$ cat config.mk
export PLATFORM = ihp-sg13g2
export DESIGN_NAME = mem_port_arbiter
export DESIGN_NICKNAME = d
export VERILOG_FILES = /design/src/rtl/cpu8_pkg.sv /design/src/rtl/mem_port_arbiter_arb2_rr.sv /design/src/rtl/mem_port_arbiter.sv
export SDC_FILE = /design/constraint.sdc
export NUM_CORES = 1
export LEC_CHECK = 0
export BUFFER_PORTS_ARGS = -buffer_cell sg13g2_buf_4
export CAP_MARGIN = 20
export CORE_UTILIZATION = 53
export CTS_CLUSTER_SIZE = 4
export DETAILED_ROUTE_END_ITERATION = 6
export PLACE_DENSITY = 0.92
export SYNTH_ARGS = -nofsm -noshare
export SYNTH_HDL_FRONTEND = slang
export SYNTH_HIERARCHICAL = 1
export SYNTH_SLANG_ARGS = --single-unit
$ cat constraint.sdc
create_clock -name clk -period 1.74 [get_ports clk]
set_input_delay 0 -clock clk [delete_from_list [all_inputs] [get_ports clk]]
set_output_delay 0 -clock clk [all_outputs]
set_load 0.005 [all_outputs]
$ cat src/rtl/cpu8_pkg.sv
// rtl/cpu8_pkg.sv - Shared encodings and widths for the 8-bit CPU memory path
package cpu8_pkg;

  localparam int ADDR_W = 8;
  localparam int DATA_W = 8;

  typedef enum logic [1:0] {
    ST_IDLE  = 2'd0,
    ST_ISSUE = 2'd1,
    ST_WAIT  = 2'd2,
    ST_RESP  = 2'd3
  } state_e;

  typedef enum logic {
    OWN_FETCH = 1'b0,
    OWN_DATA  = 1'b1
  } owner_e;

endpackage

$ cat src/rtl/mem_port_arbiter_arb2_rr.sv
// rtl/mem_port_arbiter_arb2_rr.sv - Two-way fetch/data arbiter, fixed-priority or round-robin
module arb2_rr
  import cpu8_pkg::*;
(
  input  logic       clk_i,
  input  logic       rst_i,
  input  logic [1:0] req_i,
  input  logic       prio_mode_i,
  input  logic       upd_i,
  output logic [1:0] win_o
);

  owner_e ptr_q;
  owner_e ptr_d;

  // req_i[0] is fetch, req_i[1] is data; ptr_q names the preferred requester on a tie.
  always_comb begin
    win_o = 2'b00;
    case (req_i)
      2'b01:   win_o = 2'b01;
      2'b10:   win_o = 2'b10;
      2'b11:   win_o = (prio_mode_i || ptr_q == OWN_DATA) ? 2'b10 : 2'b01;
      default: win_o = 2'b00;
    endcase
  end

  always_comb begin
    ptr_d = ptr_q;
    if (upd_i && win_o != 2'b00) begin
      ptr_d = win_o[1] ? OWN_FETCH : OWN_DATA;
    end
  end

  always_ff @(posedge clk_i or posedge rst_i) begin
    if (rst_i) begin
      ptr_q <= OWN_FETCH;
    end else begin
      ptr_q <= ptr_d;
    end
  end

endmodule

$ cat src/rtl/mem_port_arbiter.sv
// rtl/mem_port_arbiter.sv - Shares one RAM port between instruction fetch and data load/store
module mem_port_arbiter #(
  parameter int ADDR_W    = cpu8_pkg::ADDR_W,
  parameter int DATA_W    = cpu8_pkg::DATA_W,
  parameter int RD_LAT    = 1,
  parameter bit DATA_PRIO = 1'b1
) (
  input  logic              clk,
  input  logic              rst,
  input  logic              f_req,
  input  logic [ADDR_W-1:0] f_addr,
  output logic              f_gnt,
  output logic              f_valid,
  output logic [DATA_W-1:0] f_rdata,
  input  logic              d_req,
  input  logic              d_we,
  input  logic [ADDR_W-1:0] d_addr,
  input  logic [DATA_W-1:0] d_wdata,
  output logic              d_gnt,
  output logic              d_valid,
  output logic [DATA_W-1:0] d_rdata,
  output logic              ram_csel,
  output logic              ram_read,
  output logic [ADDR_W-1:0] ram_addr,
  output logic [DATA_W-1:0] ram_wdata,
  input  logic [DATA_W-1:0] ram_rdata,
  output logic              busy
);
  import cpu8_pkg::*;

  if (RD_LAT < 1 || RD_LAT > 3) begin : g_bad_rd_lat
    $error("mem_port_arbiter: RD_LAT must be in 1..3");
  end

  state_e            state_q;
  owner_e            owner_q;
  logic [1:0]        cnt_q;
  logic              f_gnt_q, d_gnt_q, f_valid_q, d_valid_q;
  logic              ram_csel_q, ram_read_q, busy_q;
  logic [ADDR_W-1:0] ram_addr_q;
  logic [DATA_W-1:0] ram_wdata_q, f_rdata_q, d_rdata_q;
  logic [1:0]        win;
  logic              grant;
  logic              rd_done;

  assign grant = (state_q == ST_IDLE) && (win != 2'b00);

  // Read data is sampled on the edge that ends its RAM latency; that edge also enters RESP.
  assign rd_done = ram_read_q &&
                   ((state_q == ST_ISSUE && RD_LAT == 1) ||
                    (state_q == ST_WAIT  && cnt_q == 2'd1));

  arb2_rr u_arb (
    .clk_i       (clk),
    .rst_i       (rst),
    .req_i       ({d_req, f_req}),
    .prio_mode_i (DATA_PRIO),
    .upd_i       (grant),
    .win_o       (win)
  );

  always_ff @(posedge clk or posedge rst) begin
    if (rst) begin
      state_q     <= ST_IDLE;
      owner_q     <= OWN_FETCH;
      cnt_q       <= 2'd0;
      f_gnt_q     <= 1'b0;
      d_gnt_q     <= 1'b0;
      f_valid_q   <= 1'b0;
      d_valid_q   <= 1'b0;
      ram_csel_q  <= 1'b0;
      ram_read_q  <= 1'b0;
      busy_q      <= 1'b0;
      ram_addr_q  <= '0;
      ram_wdata_q <= '0;
      f_rdata_q   <= '0;
      d_rdata_q   <= '0;
    end else begin
      f_gnt_q    <= 1'b0;
      d_gnt_q    <= 1'b0;
      f_valid_q  <= 1'b0;
      d_valid_q  <= 1'b0;
      ram_csel_q <= 1'b0;

      case (state_q)
        ST_IDLE: begin
          if (grant) begin
            owner_q    <= win[1] ? OWN_DATA : OWN_FETCH;
            ram_addr_q <= win[1] ? d_addr : f_addr;
            ram_read_q <= win[1] ? ~d_we : 1'b1;
            if (win[1]) begin
              ram_wdata_q <= d_wdata;
            end
            ram_csel_q <= 1'b1;
            f_gnt_q    <= win[0];
            d_gnt_q    <= win[1];
            busy_q     <= 1'b1;
            state_q    <= ST_ISSUE;
          end
        end
        ST_ISSUE: begin
          if (!ram_read_q) begin
            d_valid_q <= 1'b1;
            state_q   <= ST_RESP;
          end else if (RD_LAT == 1) begin
            state_q <= ST_RESP;
          end else begin
            cnt_q   <= 2'(RD_LAT - 1);
            state_q <= ST_WAIT;
          end
        end
        ST_WAIT: begin
          cnt_q <= cnt_q - 2'd1;
          if (cnt_q == 2'd1) begin
            state_q <= ST_RESP;
          end
        end
        default: begin
          busy_q  <= 1'b0;
          state_q <= ST_IDLE;
        end
      endcase

      if (rd_done) begin
        if (owner_q == OWN_DATA) begin
          d_rdata_q <= ram_rdata;
          d_valid_q <= 1'b1;
        end else begin
          f_rdata_q <= ram_rdata;
          f_valid_q <= 1'b1;
        end
      end
    end
  end

  assign f_gnt     = f_gnt_q;
  assign d_gnt     = d_gnt_q;
  assign f_valid   = f_valid_q;
  assign d_valid   = d_valid_q;
  assign f_rdata   = f_rdata_q;
  assign d_rdata   = d_rdata_q;
  assign ram_csel  = ram_csel_q;
  assign ram_read  = ram_read_q;
  assign ram_addr  = ram_addr_q;
  assign ram_wdata = ram_wdata_q;
  assign busy      = busy_q;

endmodule

=== After elaboration in Yosys (flattened, before gate mapping) ===
Index checks and enable logic that the tools add are counted.

* Flip-flop bits (word level): 44
* Bits in latches: 0
* Bits in writable memories: 0
* Bits in read-only memories: 0
* Output and inout port bits: 39
* Word-level logic and storage cells: 61
* Memories: 0

* Add/sub/neg operators: 1
* $mul: 0
* Divide/modulo/power cells: 0
* Order comparisons: 0
* Equal/unequal tests: 8
* Shift operators: 0
* Mux-type cells: 21
* Bitwise operators: 3
* Reductions and logical operators: 14

{| class="wikitable"
|+ Operator list
! operator !! count
|-
| $mux W1 || 15
|-
| $reduce_and A2 Y1 || 5
|-
| $mux W8 || 1
|-
| $eq A2 B1 Y1 const B || 3
|-
| $eq A2 B2 Y1 const B || 3
|-
| $pmux W2 S3 || 1
|-
| $mux W2 || 2
|-
| $pmux W2 S2 || 1
|-
| $reduce_or A2 Y1 || 2
|-
| $logic_and A1 B1 Y1 || 3
|-
| $not A1 Y1 || 3
|-
| $reduce_and A3 Y1 || 1
|-
| $logic_not A2 Y1 || 1
|-
| $ne A2 B1 Y1 const B || 1
|-
| $ne A2 B2 Y1 const B || 1
|-
| $pmux W1 S2 || 1
|-
| $reduce_bool A2 Y1 || 1
|-
| $sub A2 B1 Y2 const B || 1
|-
| $logic_or A1 B1 Y1 || 1
|}

=== Depth between registers and ports, before layout ===
Gate-level depths: netlist of the first run.

* Word-level depth: 7
* Depth in mapped cells: 9
* Mapped depth without buffers: 6

=== Cells and area by module ===
Netlist of the first run, hierarchy kept.

{| class="wikitable"
|+ By module, submodules not included
! module !! instances !! cells an instance !! area each (µm²)
|-
| mem_port_arbiter || 1 || 136 || 3204.2
|-
| arb2_rr || 1 || 10 || 136.1
|}

=== Worst setup path before layout of the first run ===
OpenSTA, ideal clock, no wires.

* Kind: register -> register
* Start: register state_q[1]
* End: register d_rdata_q[0] (netlist: d_rdata[0])
* Library setup time: 122 ps
* Arrival: 877 ps
* Setup slack: 742 ps
* Stages on the path, launching flop included: 5
* Buffers on the path: 0
* Clock period less this slack: 998 ps
* Cell sequence: dfrbpq_1 > nor2b_2 > a21oi_2 > nor3_2 > mux2_1

* Word-level cells in the longest chain between the ends: 5
* Elaborated cells on any way between the ends: 6
* Those cells by class: 2 x eq/ne; 4 x reduce/logical

{| class="wikitable"
|+ Ends and longest elaborated chain
! what !! RTL line !! RTL
|-
| start, declared || mem_port_arbiter.sv:35 || <nowiki>state_e state_q;</nowiki>
|-
| start signal, assigned || mem_port_arbiter.sv:64 || <nowiki>state_q <= ST_IDLE;</nowiki>
|-
| start signal, assigned || mem_port_arbiter.sv:98 || <nowiki>state_q <= ST_ISSUE;</nowiki>
|-
| start signal, assigned || mem_port_arbiter.sv:104 || <nowiki>state_q <= ST_RESP;</nowiki>
|-
| $eq A2 B2 Y1 || mem_port_arbiter.sv:51 || <nowiki>(state_q == ST_WAIT && cnt_q == 2'd1));</nowiki>
|-
| $logic_and A1 B1 Y1 || mem_port_arbiter.sv:51 ||
|-
| $logic_or A1 B1 Y1 * || mem_port_arbiter.sv:50 || <nowiki>((state_q == ST_ISSUE && RD_LAT == 1) ||</nowiki>
|-
| $logic_and A1 B1 Y1 * || mem_port_arbiter.sv:49 || <nowiki>assign rd_done = ram_read_q &&</nowiki>
|-
| $reduce_and A2 Y1 (no source line) * || n/a ||
|-
| end signal, assigned || mem_port_arbiter.sv:126 || <nowiki>d_rdata_q <= ram_rdata;</nowiki>
|-
| end, declared || mem_port_arbiter.sv:41 || <nowiki>logic [DATA_W-1:0] ram_wdata_q, f_rdata_q, d_rdata_q;</nowiki>
|}

Every way passes the cells marked *; elsewhere a longest branch is shown, timed or not.
A chain may end at the register's enable or synchronous reset.

==> results by group, run 1 <==
Drt
  • Avg WL per Cell: 27.1 um
  • Vias per Instance: 5.30
  • Remaining DRCs: 0
  • Via count: 1437
  • 1st-pass router iterations: 4
  • Post-route ant nets: 0
  • DRT iter0 DRCs: 78
  • Final wirelength: 7350 um

Hold path
  • Hold depth: 3
  • Hold Path Class: in2reg
  • Worst Hold Launch: d_addr[6]
  • Hold Path End: ram_addr[6]

Power
  • Worst VDD drop: 0.0115 V
  • Cell Pwr Density: 778 nW/um^2
  • Leakage power: 109 nW

GRT
  • Vias in the first global route: 1581
  • Initial antenna violation count: 0
  • Metal3 usage: 12.9%
  • Gr ovfl total: 0
  • Largest net degree at the start of global routing: 9
  • Grt Metal2 use: 19.8%
  • Metal4 Use GR: 0%
  • First-pass GRT wire length: 11100 um
  • Gr busiest metal: Metal2
  • Gr usage total: 7.98%

Die
  • DIE HEIGHT: 114 um
  • Starting Density: 56.1%
  • Chip Width: 114 um
  • Tap cells: 0
  • Core Area: 5950 sq um
  • Ports: 76
  • Std-Cell Rows: 20
  • Die area: 13100 sq um

Setup path
  • Critical path's largest stage delay: 0.37 ns
  • Worst path arrival time: 1.70 ns
  • Critical R2R Launch: state_q[1]
  • Kind of critical path: in2reg
  • R2r setup slk: 0.23 ns
  • R2R cell count: 6
  • WP data required: 1.85 ns
  • Family with the most delay on the worst path: buffers and inverters
  • CP Max Fanout: 8
  • WP buf/inv: 5
  • Critical path's slowest cell: dlygate4sd3_1
  • Critical Path Most Common Cell: dlygate4sd3_1
  • CP Launch Type: input pin
  • RR Endpoint: u_arb/ptr_q
  • Critical Path End Type: flop
  • Critical Path, Cell by Cell: dlygate4sd3_1 -> buf_4 -> inv_1 -> a21oi_1 -> nor2_1 -> nor2b_2 -> buf_1 -> mux2_1 -> a21oi_2 -> dlygate4sd3_1

Layout
  • Commonest cells after routing, fill and taps aside: buf_4 (84), dfrbpq_1 (45), mux2_1 (25), dlygate4sd3_1 (25), a21oi_1 (19)
  • Layout cell share with drive strength beyond 1: 33.9%
  • Antenna Diode Count: 0
  • Fin nets: 307
  • Fin cells: 271
  • Commonest non-fill, non-tap cell in the layout: buf_4
  • Filler Cells Inserted: 188
  • Area grow syn2layout: 51.9%

Clocking
  • Reg clk slew, reported paths: 0.04 ns
  • CTS tree: done
  • Clk root buf: buf_4
  • Clock sinks: 45
  • CTS buffer count: 9
  • Later-pin clock latency in the skew report: 0.22 ns
  • Clock tree buffer depth: 2
  • Postcts setup bufs: 0
  • CTS H-tree depth: 3

Synthesis
  • Synth unique cells: 22
  • Flops & latches, synth: 45
  • Post-synthesis sequential area ratio: 66.0%
  • Synth area leader: dfrbpq_1
  • Warnings, synthesis: 4
  • Syn Inst Count: 146
  • Syn_area_per_cell: 22.9 sq um
  • Top-area cell type share of the netlist area: 66.0%
  • Synth top area cells: dfrbpq_1 (66%), mux2_1 (14%), a21oi_1 (5.2%)
  • Synthesized area: 3340 sq um

STA
  • Setup violations, final: 0
  • Unrepaired setup endpoints after global routing: no
  • Minimum clock period: 1.59 ns
  • Sum Neg Setup Slack: 0 ns
  • Clock Skew: 0.00248 ns
  • Fmax: 0.628 GHz
  • Max-fanout violation count: 0
  • Slew Limit Fails: 0
  • Fin crit share: 91.5%
  • Final Hold Viols: 0
  • Rel. slew slack: 90.3%
  • Worst Max-Slew Pin Slew: 0.244 ns

Flow run
  • Max-cap viol count: 0

Place
  • Dpl hpwl: 5480 um
  • GPL Wtd Cong: 0.547
  • Buffers on Ports: 75
  • # placed instances: 234

Status
  • Status: finished, final reports clean
==> repair_timing <==
item / CTS / global route
setup endpoints to repair: 0 / 1
hold buffers: 24 / 1
hold endpoints to repair: 31 / 1
gates resized for setup: 0 / 1
==> Yosys cell counts (all sizes together) <==
master and count:
and2 2, a22oi 1, nor2 15, mux2 25
nand2 1, dfrbpq 45, o21ai 3, nor2b 12
buf 5, nand2b 4, xor2 1, a21o 1
nor3 2, inv 6, xnor2 1, a21oi 21
tiehi 1
==> cell families after synthesis <==
logic type	synth area share (%)
other	0.217
and+or+nand+nor	9.45
buffers and inverters	2.34
muxes	13.6
AOI/OAI and AO/OA	7.55
DFF	66.0
xor gates and xnor gates	0.869
==> power breakdown <==
group | internal [mW] | switching (mW) | total (mW)
clock | 0.195 | 0.209 | 0.404
sequential | 2.09 | 0.203 | 2.29
combinational | 0.831 | 0.425 | 1.26
total | 3.11 | 0.838 | 3.95
==> how the worst max path moves through the flow <==
| stage | endpoint | from | cells after the start | slack, ns |
|---|---|---|---|---|
| finish | u_arb/ptr_q | d_req | 10 | 0.15 |
| global route | u_arb/ptr_q | d_req | 10 | 0.05 |
| CTS | u_arb/ptr_q | d_req | 10 | 0.12 |
| detailed placement | f_rdata[3] | state_q[1] | 5 | 0.59 |
| global placement | f_rdata[4] | state_q[1] | 5 | 0.64 |
| floorplan | d_rdata[0] | state_q[1] | 4 | 0.74 |
==> worst register-to-register path, delay by kind of cell (launching register included) <==
| family | cells | stage delay, ns |
|---|---|---|
| buf+inv | 2 | 0.56 |
| flops | 1 | 0.24 |
| simple gates | 2 | 0.40 |
| compound gates | 1 | 0.06 |
| mux | 1 | 0.15 |
==> sequential cells by signal, indices dropped and copies added (netlist names) <==
register	count
f_valid	1
f_gnt	1
d_gnt	1
state_q	2
ram_read	1
ram_addr	8
f_rdata	8
busy	1
d_valid	1
owner_q	1
u_arb/ptr_q	1
ram_wdata	8
ram_csel	1
d_rdata	8
cnt_q	2
==> area by class of cell <==
type	count	area [sq um]	area share, %
sequential	45	2200	43.4
clock buffer	9	131	2.57
inverter	6	34.5	0.679
multi-input combinational	89	1050	20.8
clock inverter	3	16.3	0.322
tie	3	21.8	0.429
timing repair buffer	116	1610	31.8
==> metal layers <==
layer / vias to the layer above / wire length, um / part of all wire, %
Metal1: 774 / - / -
Metal2: 645 / 3910 / 53
Metal3: 18 / 3340 / 45
Metal4: 0 / 94 / 1.3
Metal5: - / 0 / 0
==> stage by stage <==
step / setup slack (ns) / hold WS (ns) / util (%) / power, mW / area (sq um)
after CTS: 0.120 / 0.00348 / 84.9 / 3.96 / 5050
after global placement: 0.645 / 0.147 / 75.9 / 3.46 / 4520
after detailed placement: 0.589 / 0.157 / 75.9 / 3.51 / 4520
after floorplan: 0.742 / 0.0680 / - / 2.80 / 3350
final: 0.148 / 0.00870 / 85.3 / 3.95 / 5070
after global routing: 0.0500 / 0.00548 / 85.3 / 4.16 / 5070
(Power assumes the default switching activity.)
==> inputs of run 2 (changes only) <==
- CORE_UTILIZATION: 53 -> 52
- SYNTH_HIERARCHICAL: 1 -> unset
==> results by group, run 2 <==
GRT
  • Initial antenna violation count: 0 (unchanged)
  • Gr ovfl total: 0 (unchanged)
  • Largest net degree at the start of global routing: 9 (unchanged)
  • Vias in the first global route: 1595 (+0.89%)
  • Grt Metal2 use: 21.5% (+1.7 points)
  • Metal4 Use GR: 0.750% (+0.75 points)
  • Gr busiest metal: Metal2
  • Metal3 usage: 12.6% (-0.28 points)
  • First-pass GRT wire length: 11400 um (+2.3%)
  • Gr usage total: 8.43% (+0.45 points)

Synthesis
  • Flops & latches, synth: 44 (-2.2%)
  • Main flop type after synthesis: dfrbpq_1
  • Compound-gate portion of the synthesized area: 6.21% (-1.3 points)
  • Synth top area cells: dfrbpq_1 (67%), mux2_1 (14%), a21oi_1 (4.8%)
  • XOR/XNOR share of the synthesized area: 0.904% (+0.035 points)
  • Synth unique cells: 23 (+4.5%)
  • Syn Inst Count: 135 (-7.5%)
  • Synth cell count leaders: dfrbpq_1 (44), mux2_1 (24), a21oi_1 (17)
  • Synthesized area: 3210 sq um (-3.9%)
  • Top-area cell type share of the netlist area: 67.1% (+1.1 points)
  • Warnings, synthesis: 1 (-3)
  • Post-Syn Nets: 172
  • Most common cell in the synthesized netlist: dfrbpq_1
  • Main combinational cell family by area after synthesis: multiplexers
  • Post-synthesis simple-gate area fraction: 9.15% (-0.30 points)
  • Multiplexer share of the synthesized area: 13.6% (-0.020 points)
  • Post-synthesis sequential area ratio: 67.1% (+1.1 points)
  • Syn_area_per_cell: 23.8 sq um (+4.0%)
  • Synth area leader: dfrbpq_1

Layout
  • Antenna Diode Count: 0 (unchanged)
  • Post-Route Utilization: 82.9% (-2.3 points)
  • Filler Cells Inserted: 165 (-12%)
  • Register area: 2160 sq um (-2.2%)
  • Fin nets: 291 (-5.2%)
  • Area of the multi-input gates: 958 sq um (-9.1%)
  • Layout cell share with drive strength beyond 1: 33.2% (-0.75 points)
  • Final instance area: 4910 sq um (-3.3%)
  • Area grow syn2layout: 52.8%
  • Commonest non-fill, non-tap cell in the layout: buf_4
  • Commonest cells after routing, fill and taps aside: buf_4 (84), dfrbpq_1 (44), dlygate4sd3_1 (27)

STA
  • Setup violations, final: 0 (unchanged)
  • Fmax: 0.823 GHz (+31%)
  • Clock Skew: 0.00860 ns (+0.00612 ns)
  • Worst Max-Slew Pin Slew: 0.241 ns (-0.00278 ns)
  • Minimum clock period: 1.22 ns (-0.377 ns)
  • Final Hold Viols: 0 (unchanged)
  • Slew Limit Fails: 0 (unchanged)
  • Max-fanout violation count: 0 (unchanged)
  • Rel. slew slack: 90.4% (+0.11 points)
  • Sum Neg Setup Slack: 0 ns (unchanged)
  • Unrepaired setup endpoints after global routing: no
  • Fin crit share: 69.8% (-22 points)

Setup path
  • Worst path arrival time: 1.32 ns (-0.38 ns)
  • R2R cell count: 5 (-1)
  • Kind of critical path: reg2reg
  • Critical R2R Launch: state_q[0]
  • RR Endpoint: d_rdata[3]
  • CP Launch Type: flop
  • R2r setup slk: 0.52 ns (+0.29 ns)
  • Critical path's slowest cell: dfrbpq_1
  • Critical path's largest stage delay: 0.23 ns (-0.14 ns)
  • Critical Path End Type: flop
  • WP data required: 1.85 ns (about the same)
  • CP Max Fanout: 8 (unchanged)
  • Critical Path, Cell by Cell: nand2b_2 -> o21ai_1 -> and3_1 -> buf_1 -> mux2_1

Flow run
  • Max-cap viol count: 0 (unchanged)

Drt
  • WL Metal2: 3840 um (-1.9%)
  • Vias per Instance: 5.70 (+7.6%)
  • Avg WL per Cell: 28.9 um (+6.6%)
  • DRT iter0 DRCs: 112 (+44%)
  • Metal4 WL: 276 um (+190%)
  • Final wirelength: 7400 um (+0.71%)
  • Via count: 1460 (+1.6%)
  • Post-route ant nets: 0 (unchanged)
  • Remaining DRCs: 0 (unchanged)
  • DR WL Metal3: 3290 um (-1.7%)
  • 1st-pass router iterations: 4 (unchanged)

Power
  • Final Power: 3.85 mW (-2.4%)
  • Worst VDD drop: 0.00462 V (-60%)
  • Cell Pwr Density: 786 nW/um^2 (+0.95%)
  • Leakage power: 122 nW (+12%)

Die
  • Chip Width: 114 um (-0.70%)
  • Die area: 12900 sq um (-1.4%)
  • Tap cells: 0 (unchanged)
  • Starting Density: 54.3% (-1.8 points)
  • Core Area: 5910 sq um (-0.61%)
  • Ports: 76 (unchanged)
  • DIE HEIGHT: 114 um (-0.70%)
  • Std-Cell Rows: 20 (unchanged)

Hold path
  • Hold depth: 4 (+1)
  • Worst Hold Launch: f_addr[3]
  • Hold Path Class: in2reg
  • Hold Path End: ram_addr[3]

Clocking
  • Clk root buf: buf_4
  • Clock tree buffer depth: 2 (unchanged)
  • CTS tree: done
  • CTS buffer count: 9 (unchanged)
  • Later-pin clock latency in the skew report: 0.23 ns (about the same)
  • CTS H-tree depth: 3 (unchanged)
  • Clock sinks: 44 (-2.2%)
  • Reg clk slew, reported paths: 0.05 ns (about the same)
  • Cts repair resizes: 0 (unchanged)

Place
  • Dpl hpwl: 5090 um (-7.1%)
  • GPL Wtd Cong: 0.575 (+5.1%)
  • Placed inst area: 4310 sq um (-4.5%)
  • Buffers on Ports: 75 (unchanged)

Status
  • Status: finished, final reports clean
[run 2: per-stage QoR]
stage          worst slack (ns)  std cells  hold WS [ns]
4_1_cts                   0.532        256       0.00127
3_5_place_dp              0.543        216         0.151
3_3_place_gp              0.625        216         0.147
6_report                  0.525        256        0.0387
2_1_floorplan             0.764        135        0.0723
5_1_grt                   0.412        256        0.0255
[run 2: timing repair]
item,CTS,global route
setup buffers,0,0
hold buffers,27,0
hold endpoints to repair,33,0
[run 2: area by class of cell]
type / instances / share of cell area (%)
multi-input combinational: 81 / 19.5
sequential: 44 / 43.9
inverter: 3 / 0.333
clock buffer: 9 / 2.66
timing repair buffer: 115 / 33.1
clock inverter: 4 / 0.444
[run 2: worst max-delay path by stage]
stage	endpoint	depth (start not counted)	slack, ns	startpoint
after CTS	d_rdata[3]	5	0.53	state_q[0]
final	d_rdata[3]	5	0.52	state_q[0]
after global placement	d_rdata[0]	5	0.63	state_q[0]
after detailed placement	d_rdata[2]	5	0.54	state_q[0]
after floorplan	busy	1	0.76	rst
after global routing	d_rdata[3]	5	0.41	state_q[0]
[run 2: kinds of logic after synthesis]
group	after synthesis
DFF	44
AOI/OAI and AO/OA	21
buffers and inverters	10
xor gates and xnor gates	2
muxes	24
and+or+nand+nor	34
[run 2: critical path: cells and delay by family (launching register included)]
family | cells | cell delay, ns
flops | 1 | 0.23
buf+inv | 1 | 0.21
compound gates | 1 | 0.14
simple gates | 2 | 0.30
mux | 1 | 0.21
[run 2: layer usage]
layer	vias up	share of wire (%)
Metal4	0	3.7
Metal1	732	-
Metal2	687	52
Metal3	41	44
Metal5	-	0
[run 2: power by group]
part / switching [mW] / total [mW] / internal (mW)
logic: 0.403 / 1.20 / 0.794
clock network: 0.225 / 0.422 / 0.197
registers: 0.197 / 2.24 / 2.04
==> inputs of run 3 (changes only) <==
- CORE_UTILIZATION: 52 -> 44
- PLACE_DENSITY: 0.92 -> 0.83
- clock period: 1.74 -> 1 ns (I/O delays scaled with it)
==> results by group, run 3 (synthesized netlist as in run 2, its figures left out) <==
Die
  • Std-Cell Rows: 22 (+10%)
  • Core Area: 7070 sq um (+19%)
  • Ports: 76 (unchanged)
  • Tap cells: 0 (unchanged)
  • Chip Width: 120 um (+6.0%)
  • Die area: 14500 sq um (+12%)
  • Starting Density: 45.5% (-8.8 points)
  • DIE HEIGHT: 120 um (+6.0%)

Clocking
  • CTS tree: done
  • CTS buffer count: 9 (unchanged)
  • CTS H-tree depth: 3 (unchanged)
  • Clock tree buffer depth: 2 (unchanged)
  • Clk root buf: buf_4
  • Postcts setup bufs: 0 (unchanged)
  • Later-pin clock latency in the skew report: 0.22 ns (about the same)
  • Reg clk slew, reported paths: 0.04 ns (about the same)
  • Clock sinks: 44 (unchanged)

Setup path
  • R2R cell count: 5 (unchanged)
  • Critical Path, Cell by Cell: nand2b_2 -> o21ai_1 -> and3_1 -> buf_2 -> mux2_1
  • Worst path arrival time: 1.07 ns (-0.25 ns)
  • Critical R2R Launch: state_q[0]
  • CP Launch Type: flop
  • Crit path launch: state_q[0]
  • Critical Path End Type: flop
  • Critical path's largest stage delay: 0.20 ns (-0.03 ns)
  • WP data required: 1.11 ns (-0.74 ns)
  • Critical path's slowest cell: dfrbpq_1
  • Kind of critical path: reg2reg
  • CP Max Fanout: 5 (-3)

STA
  • Clock Skew: 0.00178 ns (-0.00682 ns)
  • Rel. slew slack: 90.9% (+0.47 points)
  • Fmax: 1.04 GHz (+26%)
  • Max-fanout violation count: 0 (unchanged)
  • Slew Limit Fails: 0 (unchanged)
  • Final Hold Viols: 0 (unchanged)
  • Fin crit share: 96.2% (+26 points)
  • Min Hold Slack: 0.0114 ns (-0.0273 ns)
  • Unrepaired setup endpoints after global routing: yes
  • Minimum clock period: 0.962 ns (-0.254 ns)
  • Setup violations, final: 0 (unchanged)
  • Worst Max-Slew Pin Slew: 0.229 ns (-0.0117 ns)

Drt
  • Avg WL per Cell: 26.8 um (-7.1%)
  • Via count: 1338 (-8.4%)
  • 1st-pass router iterations: 4 (unchanged)
  • DRT iter0 DRCs: 65 (-42%)
  • Post-route ant nets: 0 (unchanged)
  • DR WL Metal3: 3350 um (+2.0%)
  • Vias per Instance: 5.09 (-11%)
  • Final wirelength: 7060 um (-4.6%)
  • WL Metal2: 3650 um (-4.8%)
  • Remaining DRCs: 0 (unchanged)
  • Metal4 WL: 56 um (-80%)

Place
  • GPL Wtd Cong: 0.563 (-2.1%)
  • Buffers on Ports: 75 (unchanged)
  • Dpl hpwl: 5220 um (+2.6%)
  • Placed inst area: 4410 sq um (+2.3%)

Power
  • Leakage power: 181 nW (+49%)
  • Final Power: 6.74 mW (+75%)
  • Cell Pwr Density: 1340 nW/um^2 (+71%)
  • Worst VDD drop: 0.00824 V (+79%)

Layout
  • Area grow syn2layout: 56.0%
  • Commonest non-fill, non-tap cell in the layout: buf_4
  • Commonest cells after routing, fill and taps aside: buf_4 (85), dfrbpq_1 (43), dlygate4sd3_1 (26)
  • Final instance area: 5010 sq um (+2.1%)
  • Layout cell share with drive strength beyond 1: 37.3% (+4.1 points)
  • Antenna Diode Count: 0 (unchanged)
  • Post-Route Utilization: 70.9% (-12 points)
  • Fin nets: 298 (+2.4%)

GRT
  • Vias in the first global route: 1498 (-6.1%)
  • Gr usage total: 6.90% (-1.5 points)
  • Gr ovfl total: 0 (unchanged)
  • First-pass GRT wire length: 10500 um (-7.6%)
  • Initial antenna violation count: 0 (unchanged)
  • Largest net degree at the start of global routing: 9 (unchanged)

Hold path
  • Hold Path Class: in2reg
  • Hold depth: 3 (-1)
  • Worst Hold Launch: d_addr[5]

Flow run
  • Max-cap viol count: 0 (unchanged)

Status
  • Status: finished, final reports clean
[run 3: cell types whose count changed in the layout (fill, tap and decap cells not counted), sizes merged]
cell         before  now
dlygate4sd3      27   26
buf              97  105
[run 3: what timing repair did]
item / CTS / global route
pin swaps: 0 / 2
setup endpoints to repair: 1 / 27
hold buffers: 25 / 2
hold endpoints to repair: 32 / 2
gates resized for setup: 1 / 7
[run 3: final cells by class]
cell class	count	area, sq um
fill	291	2050
inverter	3	16.3
timing repair buffer	122	1720
clock buffer	9	131
multi-input combinational	81	969
sequential	44	2160
clock inverter	4	21.8
[run 3: layer usage]
layer / track usage, % / share of wire (%) / up-vias
Metal5: 0 / 0 / -
Metal4: 0 / 0.79 / 0
Metal3: 11.7 / 47 / 12
Metal2: 16.4 / 52 / 576
Metal1: - / - / 750
[run 3: final timing paths]
kind                                    end  slack, ns
worst max-delay path             d_rdata[0]       0.04
min in group asynchronous        f_rdata[2]       0.13
max in group asynchronous       ram_addr[2]       0.54
worst min-delay path            ram_addr[5]       0.01
worst max register to register   d_rdata[0]       0.04
worst min register to register     cnt_q[1]       0.28
[run 3: report_power, final]
part	switching [mW]	total, mW	internal [mW]
Combinational	0.672	2.14	1.47
Clock	0.370	0.712	0.342
Sequential	0.330	3.88	3.55
Total	1.37	6.74	5.37
[run 3: critical path: cells and delay by family (launching register included)]
| kind | cells | cell delay (ns) |
|---|---|---|
| compound gates | 1 | 0.11 |
| mux | 1 | 0.16 |
| buf+inv | 1 | 0.11 |
| flops | 1 | 0.20 |
| simple gates | 2 | 0.26 |
[run 3: per-stage QoR]
stage               setup slack, ns  TNS (ns)  instances
floorplan                    0.0244         0        135
global placement             0.0666         0        224
detailed placement          0.00935         0        224
CTS                         0.00961         0        262
global route                -0.0273    -0.206        263
finish                       0.0385         0        263
